===== config.mk =====
export PLATFORM = ihp-sg13g2
export DESIGN_NAME = conv_engine
export DESIGN_NICKNAME = d
export VERILOG_FILES = /design/src/rtl/conv_engine.sv
export SDC_FILE = /design/constraint.sdc
export NUM_CORES = 1
export LEC_CHECK = 0
export BUFFER_PORTS_ARGS = -buffer_cell sg13g2_buf_4
export CELL_PAD_IN_SITES_DETAIL_PLACEMENT = 0
export CELL_PAD_IN_SITES_GLOBAL_PLACEMENT = 1
export CORE_MARGIN = 30
export CORE_UTILIZATION = 50
export CTS_BUF_LIST = sg13g2_buf_2
export DETAILED_ROUTE_END_ITERATION = 7
export PLACE_DENSITY = 0.86
export SETUP_SLACK_MARGIN = 0.2
export SLEW_MARGIN = 20
export SYNTH_ARGS = -nofsm -noshare
export SYNTH_HDL_FRONTEND = slang
export SYNTH_SLANG_ARGS = --single-unit

===== constraint.sdc =====
create_clock -name clk -period 8.6 [get_ports clk]
set_input_delay 2.58 -clock clk [delete_from_list [all_inputs] [get_ports clk]]
set_output_delay 2.58 -clock clk [all_outputs]
set_load 0.01 [all_outputs]

===== src/rtl/conv_engine.sv =====
// Multi-filter 1-D convolution engine: streamed tap/sample load,
// one MAC per cycle, valid/ready result port.
module conv_engine #(
  parameter int NUM_FILTERS = 3,
  parameter int K           = 4,
  parameter int N           = 16,
  parameter int DW          = 8,
  parameter int STRIDE      = 1,
  parameter int ACC_W       = 2*DW+$clog2(K)
) (
  input  logic                    clk,
  input  logic                    rst,
  input  logic                    start,
  input  logic                    keep_filters,
  input  logic                    relu_en,
  output logic                    busy,
  output logic                    done,
  input  logic                    ld_valid,
  output logic                    ld_ready,
  input  logic [DW-1:0]           ld_data,
  output logic                    out_valid,
  input  logic                    out_ready,
  output logic signed [ACC_W-1:0] out_data,
  output logic [$clog2(NUM_FILTERS>1 ? NUM_FILTERS : 2)-1:0] out_filter,
  output logic [$clog2(((N-K)/STRIDE+1)>1 ? ((N-K)/STRIDE+1) : 2)-1:0] out_pos
);

  localparam int M  = (N-K)/STRIDE+1;
  localparam int NT = NUM_FILTERS*K;
  localparam int FW = $clog2(NUM_FILTERS>1 ? NUM_FILTERS : 2);
  localparam int PW = $clog2(M>1 ? M : 2);
  localparam int KW = $clog2(K>1 ? K : 2);
  localparam int IW = $clog2(N>1 ? N : 2);
  localparam int TW = $clog2(NT>1 ? NT : 2);
  localparam int CW = $clog2((NT>N ? NT : N)+1);

  typedef enum logic [2:0] {
    IDLE, LOAD_F, LOAD_I, MAC, OUT, DONE
  } state_t;

  state_t state;

  logic signed [DW-1:0]    filt [NT];
  logic signed [DW-1:0]    img  [N];
  logic [CW-1:0]           lcnt;
  logic [KW-1:0]           t;
  logic [FW-1:0]           f;
  logic [PW-1:0]           p;
  logic [IW-1:0]           base;
  logic                    relu;
  logic signed [ACC_W-1:0] acc;
  logic signed [ACC_W-1:0] acc_next;
  logic signed [2*DW-1:0]  prod;
  logic [IW-1:0]           img_idx;
  logic [TW-1:0]           tap_idx;
  logic                    beat;

  assign ld_ready = (state == LOAD_F) || (state == LOAD_I);
  assign busy     = (state != IDLE);
  assign beat     = ld_valid && ld_ready;

  always_comb begin
    img_idx  = base + IW'(t);
    tap_idx  = TW'(f) * TW'(K) + TW'(t);
    prod     = img[img_idx] * filt[tap_idx];
    acc_next = acc + ACC_W'(prod);
  end

  // Buffers carry no reset so stored taps survive a reset for reuse.
  always_ff @(posedge clk) begin
    if (beat) begin
      if (state == LOAD_F) filt[lcnt[TW-1:0]] <= ld_data;
      else                 img[lcnt[IW-1:0]]  <= ld_data;
    end
  end

  always_ff @(posedge clk or posedge rst) begin
    if (rst) begin
      state      <= IDLE;
      done       <= 1'b0;
      out_valid  <= 1'b0;
      out_data   <= '0;
      out_filter <= '0;
      out_pos    <= '0;
      lcnt       <= '0;
      t          <= '0;
      f          <= '0;
      p          <= '0;
      base       <= '0;
      relu       <= 1'b0;
      acc        <= '0;
    end else begin
      done <= 1'b0;
      unique case (state)
        IDLE: begin
          if (start) begin
            relu  <= relu_en;
            lcnt  <= '0;
            state <= keep_filters ? LOAD_I : LOAD_F;
          end
        end
        LOAD_F: begin
          if (beat) begin
            if (lcnt == CW'(NT-1)) begin
              lcnt  <= '0;
              state <= LOAD_I;
            end else begin
              lcnt <= lcnt + 1'b1;
            end
          end
        end
        LOAD_I: begin
          if (beat) begin
            if (lcnt == CW'(N-1)) begin
              lcnt  <= '0;
              acc   <= '0;
              t     <= '0;
              f     <= '0;
              p     <= '0;
              base  <= '0;
              state <= MAC;
            end else begin
              lcnt <= lcnt + 1'b1;
            end
          end
        end
        MAC: begin
          if (t == KW'(K-1)) begin
            out_data   <= (relu && acc_next[ACC_W-1]) ? '0 : acc_next;
            out_filter <= f;
            out_pos    <= p;
            out_valid  <= 1'b1;
            state      <= OUT;
          end else begin
            acc <= acc_next;
            t   <= t + 1'b1;
          end
        end
        OUT: begin
          if (out_ready) begin
            out_valid <= 1'b0;
            acc       <= '0;
            t         <= '0;
            if (f != FW'(NUM_FILTERS-1)) begin
              f     <= f + 1'b1;
              state <= MAC;
            end else if (p != PW'(M-1)) begin
              f     <= '0;
              p     <= p + 1'b1;
              base  <= base + IW'(STRIDE);
              state <= MAC;
            end else begin
              done  <= 1'b1;
              state <= DONE;
            end
          end
        end
        DONE: state <= IDLE;
        default: state <= IDLE;
      endcase
    end
  end

endmodule


==> results.toml, run 1 <==
[run_status]
outcome = "finished, violations left"
violations_in_the_final_reports = "fanout limit"

[drt]
avgViaCountPerCell = 6.61
postRouteAntennaNets = 0
drt_iter0_drc = 1095
post_dr_wirelength_cell_um = 30.9
total_vias_in_the_final_route = 16400
routed_wl_um = 76700
first_pass_iters = 4
drc = 0

[die]
std_cell_rows = 71
tapCellCount = 0
initial_core_utilization_pct = 50.4
io-pin-count = 43
die_w_um = 330
die_height_um = 330
design.die.area_mm2 = 0.109
placeableCoreArea_mm2 = 0.0724

[placement]
numPortBuffers = 42
hpwl_um = 60400
gp_congestion = 0.506

[timing]
fmax_ghz = 0.174
timing.max_slew.rel_slack_pct = 56.9
finalSetupTns_ps = 0
period_minus_slack_ps = 5760
slew_viols_final = 0
layout_worst_path_cycle_share_pct = 66.9
tightest_slew_ps = 1080
rsz_0062_raised_after_global_routing = "false"
clock_skew_ps = 48.1
number_of_max_fanout_violations_in_the_final_report = 1
hold_viol = 0
setup-violations-final = 0

[setup_path]
critical_path_sink = "acc[17]$_DFFE_PP0P_"
crit-reg2reg-launch = "base[1]$_DFFE_PP0P_"
rr_worst_depth = 27
timing.reg2reg.setup_slack_ps = 2840
cp.arrival_ps = 6140
timing.setup.critical_path_class = "reg -> reg"
required_ps = 8980
worstReg2RegEnd = "acc[17]$_DFFE_PP0P_"
crit_path_max_fanout = 8
critical_path.startpoint_type = "register"
startpoint = "base[1]$_DFFE_PP0P_"
critical_path.endpoint_type = "register"

[clocking]
clkSinkCount = 289
cts_htree_levels = 4
cts_tree = "built"
post-cts-setup-buffers = 0
post_cts_hold_buffer_count = 0
ctsLongestPathBuffers = 3
cts_root_buffer = "sg13g2_buf_2"
numCtsBuffers = 88
clk_pin_slew_worst_paths_ps = 50
clk-insertion-delay-late_ps = 540
post_cts.resized_instances = 0

[cells_and_area]
drive_gt1_share_pct = 6.53
post_layout_utilization_of_the_core_pct = 52.7
synthToLayoutAreaGrowth_pct = 4.74
finalNetCount = 2450
most-common-layout-cells = "sg13g2_dfrbpq_1 (289), sg13g2_mux2_1 (258), sg13g2_tiehi (224), sg13g2_o21ai_1 (168), sg13g2_nand2_1 (159)"
final.fill_count = 4038
final_common_cell = "sg13g2_dfrbpq_1"
insertedDiodeCount = 0

[synthesis]
ys_types = 38
ys.warnings.count = 1
ys_seq_elements = 289
netlist.top_cell.by_area = "sg13g2_dfrbpq_1"
syn_area_per_cell_um2 = 16.5
syn_area_mm2 = 0.0365
ys.flop_type = "sg13g2_dfrbpq_1"
synthTopCellsByArea = "sg13g2_dfrbpq_1 (39%), sg13g2_mux2_1 (13%), sg13g2_xnor2_1 (5.5%), sg13g2_mux4_1 (4.7%), sg13g2_o21ai_1 (4.2%)"
postSynthCellCount = 2206
synth_top_area_share_pct = 38.8
yosysSeqAreaShare_pct = 38.8

[grt]
grt_antenna_before_repair = 0
globalRoute.totalOverflow = 0
first_global_vias = 16300
global_route_wire_length_before_repair_um = 116000
grt_util_overall_pct = 9.08
grt_max_degree = 17

[worst_hold_path]
hold_class = "reg -> reg"

[job]
max_cap_violations = 0
critical path, stage by stage (launching register included):
cell and delay [ps]:
sg13g2_dfrbpq_1 220, sg13g2_buf_1 170, sg13g2_a22oi_1 190, sg13g2_buf_1 170, sg13g2_nand3b_1 210, sg13g2_nand2_1 150
sg13g2_buf_1 270, sg13g2_mux4_1 290, sg13g2_a22oi_1 350, sg13g2_a21oi_1 270, sg13g2_buf_1 180, sg13g2_xnor2_1 120
sg13g2_a221oi_1 190, sg13g2_nand3_1 230, sg13g2_a22oi_1 230, sg13g2_nor3_1 90, sg13g2_a221oi_1 210, sg13g2_and3_1 230
sg13g2_xnor2_1 140, sg13g2_a221oi_1 90, sg13g2_nand3b_1 300, sg13g2_a221oi_1 300, sg13g2_o21ai_1 220, sg13g2_and3_2 160
sg13g2_nor2_2 110, sg13g2_buf_1 150, sg13g2_buf_1 190, sg13g2_a21o_1 140
routing by layer:
layer | up-vias | wire (um) | track usage, %
Metal5 | - | 35 | 0
Metal4 | 2 | 4200 | 0.675
Metal3 | 571 | 32100 | 13.8
Metal2 | 7638 | 40400 | 22.9
Metal1 | 8182 | - | -
cells in the mapped netlist (22+ instances only):
master and instances:
sg13g2_mux4_1 45, sg13g2_nand3_1 68, sg13g2_nand2b_1 49, sg13g2_a21o_1 47, sg13g2_o21ai_1 168, sg13g2_nor3_1 47
sg13g2_a221oi_1 59, sg13g2_dfrbpq_1 289, sg13g2_xor2_1 34, sg13g2_inv_1 69, sg13g2_nand2_1 159, sg13g2_mux2_1 258
sg13g2_a21oi_1 102, sg13g2_buf_1 179, sg13g2_a22oi_1 46, sg13g2_or3_1 22, sg13g2_buf_4 24, sg13g2_xnor2_1 139
sg13g2_buf_2 56, sg13g2_nor2_1 154, sg13g2_and2_1 42
per-stage QoR:
stage	setup slack, ps	std cells	hold slack, ps	area, um2
5_1_grt	2330	2479	318	38200
2_1_floorplan	4670	2429	282	38100
4_1_cts	2890	2479	305	38200
6_report	2840	2479	301	38200
3_5_place_dp	2950	2345	287	37100
3_3_place_gp	3090	2345	283	37100
worst min path at each step:
| stage | startpoint | to | slack, ps | depth (start not counted) |
|---|---|---|---|---|
| floorplan | acc[5]$_DFFE_PP0P_ | acc[5]$_DFFE_PP0P_ | 280 | 2 |
| global placement | out_pos[0]$_DFFE_PP0P_ | out_pos[0]$_DFFE_PP0P_ | 280 | 2 |
| detailed placement | out_data[13]$_DFFE_PP0P_ | out_data[13]$_DFFE_PP0P_ | 290 | 2 |
| CTS | out_data[13]$_DFFE_PP0P_ | out_data[13]$_DFFE_PP0P_ | 310 | 2 |
| global route | out_data[13]$_DFFE_PP0P_ | out_data[13]$_DFFE_PP0P_ | 320 | 2 |
| finish | out_data[8]$_DFFE_PP0P_ | out_data[8]$_DFFE_PP0P_ | 300 | 2 |
sequential cells by signal, indices dropped and copies added (netlist names), 3 cells and up:
name	count
p	4
lcnt	5
base	4
out_data	18
out_pos	4
state	3
filt	96
acc	18
img	128
cell families (layout without fill, tap and decap cells):
logic type	Yosys count	count (layout)	synth area share, %
mux	303	303	17.5
flops	289	289	38.8
buf+inv	350	400	8.50
compound gates	426	426	12.2
simple gates	664	664	16.0
other cells	1	224	0.0199
xor+xnor	173	173	6.89
area by class of cell:
cell class                 count  area (um2)  area share (%)
sequential                   289       14200            37.1
clock buffer                  97         880            2.30
tie                          224        1630            4.26
multi-input combinational   1566       19200            50.3
timing repair buffer         196        1730            4.52
inverter                      70         383            1.00
clock inverter                37         220           0.575
Power of run 1 is not shown: default switching activity piles up to over one toggle a cycle in this logic, so the estimate is an artifact.
==> inputs of run 2 (changes only) <==
==> constraint.sdc (replaced) <==
create_clock -name clk -period 5.74 [get_ports clk]
set_input_delay 1.722 -clock clk [delete_from_list [all_inputs] [get_ports clk]]
set_output_delay 1.722 -clock clk [all_outputs]
set_load 0.01 [all_outputs]
==> run 2 against run 1 <==
  * The flow still finishes with violations (fanout limit)
  * Highest routed layer unchanged
  * Clock skew is 12 ps lower
  * Non-clock buffer count up 25
  * Flip-flop and latch count is the same
==> results.toml, run 2 (synthesis results as in run 1) <==
[job]
max_cap_violations = 0

[setup_path]
cp.arrival_ps = 5450
timing.setup.critical_path_class = "reg -> reg"
critical_path.startpoint_type = "register"
worstReg2RegEnd = "out_data[12]$_DFFE_PP0P_"
critical_path.endpoint_type = "register"
required_ps = 6130
crit-reg2reg-launch = "t[1]$_DFFE_PP0P_"
timing.reg2reg.setup_slack_ps = 680
rr_worst_depth = 26
crit_path_max_fanout = 8

[die]
die_w_um = 330
design.die.area_mm2 = 0.109
std_cell_rows = 71
die_height_um = 330
initial_core_utilization_pct = 50.4
io-pin-count = 43
tapCellCount = 0
placeableCoreArea_mm2 = 0.0724

[cells_and_area]
finalNetCount = 2472
drive_gt1_share_pct = 6.89
largest_reg_flops = 128
synthToLayoutAreaGrowth_pct = 5.30
final_common_cell = "sg13g2_dfrbpq_1"
most-common-layout-cells = "sg13g2_dfrbpq_1 (289), sg13g2_mux2_1 (258), sg13g2_tiehi (224), sg13g2_buf_1 (170), sg13g2_o21ai_1 (168)"
insertedDiodeCount = 0
post-route-cell-area_mm2 = 0.0384

[grt]
first_global_vias = 16300
grt_antenna_before_repair = 0
grt_util_overall_pct = 9.04
globalRoute.totalOverflow = 0
global_route_wire_length_before_repair_um = 116000
grt_max_degree = 17

[clocking]
ctsLongestPathBuffers = 3
clk_pin_slew_worst_paths_ps = 70
cts_htree_levels = 4
cts_root_buffer = "sg13g2_buf_2"
post_cts_hold_buffer_count = 0
clk-insertion-delay-late_ps = 540
clkSinkCount = 289
numCtsBuffers = 85
cts_tree = "built"

[timing]
hold_viol = 0
fmax_ghz = 0.197
finalSetupTns_ps = 0
tightest_slew_ps = 1030
clock_skew_ps = 35.7
layout_worst_path_cycle_share_pct = 88.2
slew_viols_final = 0
number_of_max_fanout_violations_in_the_final_report = 1
rsz_0062_raised_after_global_routing = "false"
period_minus_slack_ps = 5060
setup-violations-final = 0
timing.max_slew.rel_slack_pct = 58.9

[placement]
dpl_cell_area_mm2 = 0.0372
gp_congestion = 0.492
hpwl_um = 60400
numPortBuffers = 42

[drt]
postRouteAntennaNets = 0
highest-signal-layer = "Metal5"
avgViaCountPerCell = 6.67
route.layer.metal2.wl_um = 39900
routed-wl-metal4_um = 4540
drc = 0
routed_wl_um = 76500
first_pass_iters = 5
dr_wl_metal3_um = 32000
total_vias_in_the_final_route = 16700
post_dr_wirelength_cell_um = 30.6
drt_iter0_drc = 1001

[run_status]
outcome = "finished, violations left"
violations_in_the_final_reports = "fanout limit"

[worst_hold_path]
hold_class = "reg -> reg"
min-delay-start = "out_data[6]$_DFFE_PP0P_"
holdPathEnd = "out_data[6]$_DFFE_PP0P_"
min_delay_path_depth = 2
==> run 2: how the worst max path moves through the flow <==
stage | from | end | depth (start not counted)
6_report | t[1]$_DFFE_PP0P_ | out_data[12]$_DFFE_PP0P_ | 26
3_3_place_gp | t[0]$_DFFE_PP0P_ | out_data[0]$_DFFE_PP0P_ | 22
3_5_place_dp | t[0]$_DFFE_PP0P_ | out_data[0]$_DFFE_PP0P_ | 22
2_1_floorplan | t[1]$_DFFE_PP0P_ | out_data[2]$_DFFE_PP0P_ | 34
5_1_grt | base[1]$_DFFE_PP0P_ | out_data[14]$_DFFE_PP0P_ | 24
4_1_cts | t[0]$_DFFE_PP0P_ | out_data[14]$_DFFE_PP0P_ | 22
==> run 2: final cells by class <==
type	count	area, um2
Clock buffer	97	880
Tie cell	224	1630
Inverter	70	383
Clock inverter	31	187
Sequential cell	289	14200
Fill cell	4078	34000
Multi-Input combinational cell	1566	19200
Timing Repair Buffer	221	1960
==> run 2: metal layers <==
metal | vias up | track usage, %
Metal2 | 7771 | 22.9
Metal5 | - | 0
Metal1 | 8217 | -
Metal3 | 648 | 13.8
Metal4 | 14 | 0.390
==> run 2: worst max-delay path: stages (launching register included) <==
cell             delay (ps)
sg13g2_dfrbpq_1         240
sg13g2_buf_1            200
sg13g2_nor2_2           140
sg13g2_o21ai_1          240
sg13g2_nand2_2          280
sg13g2_buf_1            250
sg13g2_o21ai_1          250
sg13g2_a221oi_1         220
sg13g2_a21oi_2          110
sg13g2_buf_1            220
sg13g2_buf_1            190
sg13g2_nor3_1            70
sg13g2_o21ai_1          280
sg13g2_a21oi_1          160
sg13g2_nor2_1           100
sg13g2_or3_1            170
sg13g2_a21o_1           130
sg13g2_a221oi_1         120
sg13g2_o21ai_1          310
sg13g2_nand2_1          130
sg13g2_nand4_1           80
sg13g2_nand4_1          130
sg13g2_o21ai_1          290
sg13g2_and3_2           230
sg13g2_nor2_2            50
sg13g2_buf_1            160
sg13g2_a221oi_1         140
==> run 2: per-stage QoR <==
step	setup slack (ps)	utilization (%)	instances	hold slack (ps)
floorplan	1910	-	2429	282
global placement	530	51.4	2357	282
detailed placement	393	51.4	2357	286
CTS	353	52.8	2485	302
global route	279	53.0	2498	323
finish	675	53.0	2498	303
==> run 2: what timing repair did <==
item                                    in CTS  in global routing
gates resized for setup                      0                  2
setup buffers                                0                 13
endpoints found under the setup margin       0                 19
Power of run 2 is left out for the same reason.
